--- config.mk ---
export PLATFORM = asap7
export DESIGN_NAME = run_sequencer_flat
export DESIGN_NICKNAME = d
export VERILOG_FILES = /design/src/rtl/run_sequencer_if.sv /design/src/rtl/run_sequencer.sv /design/src/flat_wrapper.sv
export SDC_FILE = /design/constraint.sdc
export NUM_CORES = 1
export LEC_CHECK = 0
export BUFFER_PORTS_ARGS = -buffer_cell BUFx2_ASAP7_75t_R
export CORE_MARGIN = 1.5
export CORE_UTILIZATION = 50
export CORNER = BC
export CTS_BUF_LIST = BUFx8_ASAP7_75t_R BUFx16f_ASAP7_75t_R
export DETAILED_ROUTE_END_ITERATION = 16
export HOLD_SLACK_MARGIN = 2.0
export PLACE_DENSITY = 0.83
export SETUP_SLACK_MARGIN = 2.0
export SYNTH_ARGS = -nofsm -noshare
export SYNTH_HDL_FRONTEND = slang
export SYNTH_SLANG_ARGS = --single-unit
--- constraint.sdc ---
# times in ps, capacitances in fF
create_clock -name clk -period 670 [get_ports clk]
set_input_delay 100.5 -clock clk [delete_from_list [all_inputs] [get_ports clk]]
set_output_delay 100.5 -clock clk [all_outputs]
set_load 3 [all_outputs]
--- src/rtl/run_sequencer_if.sv ---
// Host, core and arbitrated-memory signal bundle for run_sequencer.
// The slave modport is the sequencer side; the master modport is the host/core side.
interface run_sequencer_if #(
    parameter int W  = 8,
    parameter int CW = 16
);
    logic          req;
    logic          done;
    logic          timeout;
    logic          busy;
    logic          core_rst;
    logic          core_done;
    logic          host_we;
    logic [W-1:0]  host_addr;
    logic [W-1:0]  host_din;
    logic          host_ack;
    logic          core_we;
    logic [W-1:0]  core_addr;
    logic [W-1:0]  core_din;
    logic          mem_we;
    logic [W-1:0]  mem_addr;
    logic [W-1:0]  mem_din;
    logic [CW-1:0] cyc_cnt;

    modport master (
        output req, core_done, host_we, host_addr, host_din, core_we, core_addr, core_din,
        input  done, timeout, busy, core_rst, host_ack, mem_we, mem_addr, mem_din, cyc_cnt
    );

    modport slave (
        input  req, core_done, host_we, host_addr, host_din, core_we, core_addr, core_din,
        output done, timeout, busy, core_rst, host_ack, mem_we, mem_addr, mem_din, cyc_cnt
    );
endinterface

--- src/rtl/run_sequencer.sv ---
// Run sequencer: holds the core in reset, arbitrates its data memory with a host preload port, runs it to completion or cycle limit.
// START follows req by one edge; done is registered; there is no backpressure, and host writes outside IDLE are dropped (host_ack=0).
module run_sequencer #(
    parameter int W       = 8,
    parameter int MAX_CYC = 4096,
    parameter int CW      = 16
) (
    input logic            clk,
    input logic            reset,
    run_sequencer_if.slave bus
);
    typedef enum logic [1:0] {IDLE, START, RUN, DONE} state_t;

    state_t        state;
    state_t        nxt;
    logic [CW-1:0] cnt;
    logic          timeout_q;
    logic          done_q;
    logic          limit_hit;
    logic          host_sel;
    logic          run_phase;
    logic [W-1:0]  sel_addr;
    logic [W-1:0]  sel_din;

    assign limit_hit = (cnt == CW'(MAX_CYC - 1));

    always_ff @(posedge clk or negedge reset) begin
        if (!reset) state <= IDLE;
        else        state <= nxt;
    end

    always_comb begin
        nxt = state;
        case (state)
            IDLE:    if (bus.req) nxt = START;
            START:   nxt = RUN;
            RUN:     if (bus.core_done || limit_hit) nxt = DONE;
            DONE:    if (!bus.req) nxt = IDLE;
            default: nxt = IDLE;
        endcase
    end

    // Reset gates the write strobes directly so an abort cannot leak a write.
    always_comb begin
        host_sel     = (state == IDLE);
        run_phase    = (state == RUN);
        sel_addr     = host_sel ? bus.host_addr : bus.core_addr;
        sel_din      = host_sel ? bus.host_din  : bus.core_din;
        bus.busy     = (state == START) || run_phase;
        bus.core_rst = !run_phase;
        bus.host_ack = reset && host_sel && bus.host_we;
        bus.mem_we   = reset && (host_sel ? bus.host_we : (run_phase && bus.core_we));
        bus.mem_addr = sel_addr;
        bus.mem_din  = sel_din;
    end

    // The counter does not advance on the exit cycle, so it reports RUN cycles elapsed before the stop.
    always_ff @(posedge clk or negedge reset) begin
        if (!reset) begin
            cnt       <= '0;
            timeout_q <= 1'b0;
            done_q    <= 1'b0;
        end else begin
            done_q <= (nxt == DONE);
            if (state == IDLE && nxt == START) begin
                cnt       <= '0;
                timeout_q <= 1'b0;
            end else if (state == RUN) begin
                if (nxt == DONE)
                    timeout_q <= !bus.core_done;
                else if (cnt != {CW{1'b1}})
                    cnt <= cnt + CW'(1);
            end
        end
    end

    assign bus.done    = done_q;
    assign bus.timeout = timeout_q;
    assign bus.cyc_cnt = cnt;
endmodule

--- src/flat_wrapper.sv ---
// flat-port wrapper written by rule: the top's interface ports become plain ports
module run_sequencer_flat 
#(
    parameter int W       = 8,
    parameter int MAX_CYC = 4096,
    parameter int CW      = 16
)
  (clk, reset, bus_req, bus_core_done, bus_host_we, bus_host_addr, bus_host_din, bus_core_we, bus_core_addr, bus_core_din, bus_done, bus_timeout, bus_busy, bus_core_rst, bus_host_ack, bus_mem_we, bus_mem_addr, bus_mem_din, bus_cyc_cnt);
  run_sequencer_if #(.W(W), .CW(CW)) bus_i ();
  input logic clk;
  input logic reset;
  input wire logic [$bits(bus_i.req)-1:0] bus_req;
  input wire logic [$bits(bus_i.core_done)-1:0] bus_core_done;
  input wire logic [$bits(bus_i.host_we)-1:0] bus_host_we;
  input wire logic [$bits(bus_i.host_addr)-1:0] bus_host_addr;
  input wire logic [$bits(bus_i.host_din)-1:0] bus_host_din;
  input wire logic [$bits(bus_i.core_we)-1:0] bus_core_we;
  input wire logic [$bits(bus_i.core_addr)-1:0] bus_core_addr;
  input wire logic [$bits(bus_i.core_din)-1:0] bus_core_din;
  output wire logic [$bits(bus_i.done)-1:0] bus_done;
  output wire logic [$bits(bus_i.timeout)-1:0] bus_timeout;
  output wire logic [$bits(bus_i.busy)-1:0] bus_busy;
  output wire logic [$bits(bus_i.core_rst)-1:0] bus_core_rst;
  output wire logic [$bits(bus_i.host_ack)-1:0] bus_host_ack;
  output wire logic [$bits(bus_i.mem_we)-1:0] bus_mem_we;
  output wire logic [$bits(bus_i.mem_addr)-1:0] bus_mem_addr;
  output wire logic [$bits(bus_i.mem_din)-1:0] bus_mem_din;
  output wire logic [$bits(bus_i.cyc_cnt)-1:0] bus_cyc_cnt;
  assign bus_i.req = bus_req;
  assign bus_i.core_done = bus_core_done;
  assign bus_i.host_we = bus_host_we;
  assign bus_i.host_addr = bus_host_addr;
  assign bus_i.host_din = bus_host_din;
  assign bus_i.core_we = bus_core_we;
  assign bus_i.core_addr = bus_core_addr;
  assign bus_i.core_din = bus_core_din;
  assign bus_done = bus_i.done;
  assign bus_timeout = bus_i.timeout;
  assign bus_busy = bus_i.busy;
  assign bus_core_rst = bus_i.core_rst;
  assign bus_host_ack = bus_i.host_ack;
  assign bus_mem_we = bus_i.mem_we;
  assign bus_mem_addr = bus_i.mem_addr;
  assign bus_mem_din = bus_i.mem_din;
  assign bus_cyc_cnt = bus_i.cyc_cnt;
  run_sequencer #(.W(W), .MAX_CYC(MAX_CYC), .CW(CW)) u_core (.clk(clk), .reset(reset), .bus(bus_i));
endmodule
==> flow_summary.ini <==
[timing]
slew_headroom_pct = 60.0
worst_clock_skew_ps = 1.85
hold_violations = 0
setup_violations = 0
slew_viol_final = 0
whs_ps = 42.3
period_needed_ps = 340
finalSetupTns_ps = 0
fmax_mhz = 2940
fin_crit_sh_pct = 50.8
worst_pin_slew_ps = 128
rsz0062_at_grt = false

[worst_setup_path]
rr_worst_depth = 5
endpoint = bus_mem_addr[4]
setup.worst_path.start_class = flop
worst-r2r-setup-slack_ps = 370
reg2reg_to = u_core.bus.cyc_cnt[14]
critPathTopFamily = flip-flops
endpoint_kind = output pin
startpoint = u_core.state[0]
crit_chain = NAND2x1, AO21x1, BUFx2
slowest_delay_ps = 90
worstSetupPathType = flop to output pin
cp_slowest_cell = DFFASRHQNx1
worstPathRequired_ps = 570
crit_cells = 3
r2r_start = u_core.state[1]
cp_max_fo = 26
cp.arrival_ps = 240
cp.buffers_inverters = 1

[global_route]
grt_max_degree = 27
grt_pass1_vias = 1953
grt_remaining_overflow = 0
grt_pass1_wl_um = 879
grt_util_all_layers_pct = 6.97

[power_and_ir_drop]
power.internal_uw = 149
seq_power_share_pct = 27.5
p_switching_uw = 132
ir_worst_vdd_v = 0.00220
combPwrFrac_pct = 59.2
clkPwrFrac_pct = 13.3
p_leak_nw = 15.5
switching_share_pct = 46.9
power_density_nw_per_um2 = 9240

[die]
ios = 76
core_area_um2 = 43.4
die_w_um = 9.75
dieArea_um2 = 95.1
initial_utilization_pct = 52.5
rows = 24
fp.dieH_um = 9.75

[min_path]
hold_path.class = flop to flop

[finish]
layout_common_cells = 75 x BUFx2, 24 x INVx1, 24 x AND3x1, 23 x AO21x1
drive_above_1_share_pct = 42.0
syn_to_final_growth_pct = 33.2
layout.nets = 308
final_common_cell = BUFx2
diodes = 0
nFillCells = 236

[drt]
drc = 0
first_pass_iters = 3
via_per_inst = 6.70
wl_per_cell_um = 1.79
wirelength_um = 566
postRouteAntennaNets = 0
drt-initial-drc-count = 47
vias = 2124

[placement]
gp_congestion = 0.516
dp_hpwl_um = 453
numPortBuffers = 75

[clock_network]
cts_resized = 0
h-tree-depth = 1
ctsHoldBuffers = 0
cts_sinks = 20
clockBufferDepth = 2
cts-root-buf = BUFx8
cts_tree = done
clk_pin_slew_worst_paths_ps = 13
clk_latency_ps = 35
cts_buffers = 3
post-cts-setup-buffer-count = 0

[flow_run]
max-cap-violations = 0

[logic_synthesis]
synth_cell_types = 37
syn_area_um2 = 22.8
seq_area_frac_synth_pct = 33.3
yosys_warnings = 1
syn_inst = 180
yosys_register_bits = 20
syn_avg_cell_area_um2 = 0.127

[run_status]
outcome = finished clean
area by class of cell:
cell class | instances | area (um2) | share of cell area, %
multi-input cells | 125 | 13.3 | 43.9
flip-flops and latches | 20 | 7.58 | 25.0
repair buffers | 75 | 5.47 | 18.0
well taps | 48 | 1.40 | 4.61
inverters | 25 | 1.11 | 3.65
tie cells | 20 | 0.875 | 2.88
clock buffers | 3 | 0.525 | 1.73
clock inverters | 1 | 0.0729 | 0.240
cells by family after synthesis:
group / share of synthesized area [%]
and+or+nand+nor: 31.7
AOI/OAI and AO/OA: 26.0
buffers and inverters: 8.06
DFF: 33.3
other: 0.192
xor gates and xnor gates: 0.704
worst reg2reg max path, delay by kind of cell, from the launching register on:
kind                   cells  stage delay [ps]
flip-flops                 1               86
AND/OR/NAND/NOR            1               37
buffers and inverters      1               40
AO/OA/AOI/OAI              3              134
Yosys cell counts:
master | count | area, um2
OR3x1 | 3 | 0.262
NOR2x1 | 6 | 0.525
AO211x2 | 1 | 0.233
OR4x2 | 3 | 0.350
OR3x4 | 2 | 0.262
INVx2 | 1 | 0.0583
AND2x4 | 1 | 0.146
BUFx6f | 1 | 0.146
NAND2x2 | 1 | 0.146
NOR3x1 | 2 | 0.321
OA21x2 | 2 | 0.204
XOR2x2 | 1 | 0.160
INVx1 | 24 | 1.05
AOI21x1 | 1 | 0.117
AO21x1 | 23 | 2.01
OA31x2 | 1 | 0.219
OAI22x1 | 6 | 0.875
AO221x1 | 4 | 0.583
AOI22x1 | 1 | 0.146
AND2x2 | 7 | 0.612
OA211x2 | 3 | 0.350
TIEHIx1 | 1 | 0.0437
OR3x2 | 1 | 0.102
AOI211x1 | 3 | 0.525
AND5x1 | 2 | 0.233
OR2x2 | 5 | 0.437
AO32x1 | 2 | 0.233
AND3x1 | 24 | 2.10
BUFx2 | 8 | 0.583
OR4x1 | 4 | 0.408
DFFASRHQNx1 | 20 | 7.58
NAND2x1 | 5 | 0.437
OR5x1 | 2 | 0.233
AND4x2 | 3 | 0.350
OAI21x1 | 1 | 0.117
AND4x1 | 3 | 0.306
AO221x2 | 2 | 0.321
flip-flops by register name, summed over array words and instances (netlist names):
name and flops:
u_core.bus.timeout 1, u_core.bus.cyc_cnt 16, u_core.bus.done 1, u_core.state 2
power by group through the flow:
stage	Combinational (mW)	Sequential (mW)	Clock, mW
6_report	0.166	0.0771	0.0372
5_1_grt	0.173	0.0789	0.0385
4_1_cts	0.167	0.0771	0.0374
3_5_place_dp	0.167	0.0780	0
3_3_place_gp	0.167	0.0774	0
2_1_floorplan	0.137	0.0650	0
per-stage QoR:
stage	cells	power [mW]	area, um2	utilization, %	setup slack [ps]
detailed placement	313	0.245	29.8	68.6	367
global route	317	0.291	30.4	70.0	321
CTS	317	0.282	30.4	70.0	329
finish	317	0.280	30.4	70.0	330
global placement	313	0.244	29.8	68.6	370
floorplan	199	0.202	23.6	-	416
worst min path at each step:
stage                                      from                    end  slack, ps  depth (start not counted)
final                     u_core.bus.cyc_cnt[9]  u_core.bus.cyc_cnt[9]         42                          1
after global routing      u_core.bus.cyc_cnt[9]  u_core.bus.cyc_cnt[9]         44                          1
after CTS                 u_core.bus.cyc_cnt[9]  u_core.bus.cyc_cnt[9]         43                          1
after detailed placement  u_core.bus.cyc_cnt[9]  u_core.bus.cyc_cnt[9]         42                          1
after global placement    u_core.bus.cyc_cnt[9]  u_core.bus.cyc_cnt[9]         42                          1
after floorplan           u_core.bus.cyc_cnt[9]  u_core.bus.cyc_cnt[9]         40                          1
metal layers:
layer | track usage [%] | wire, um
M7 | 0 | 0
M6 | 0 | 0
M5 | 5.51 | 67
M4 | 2.93 | 63
M3 | 12.5 | 254
M2 | 13.6 | 181
Power figures use the tool's default switching activity.
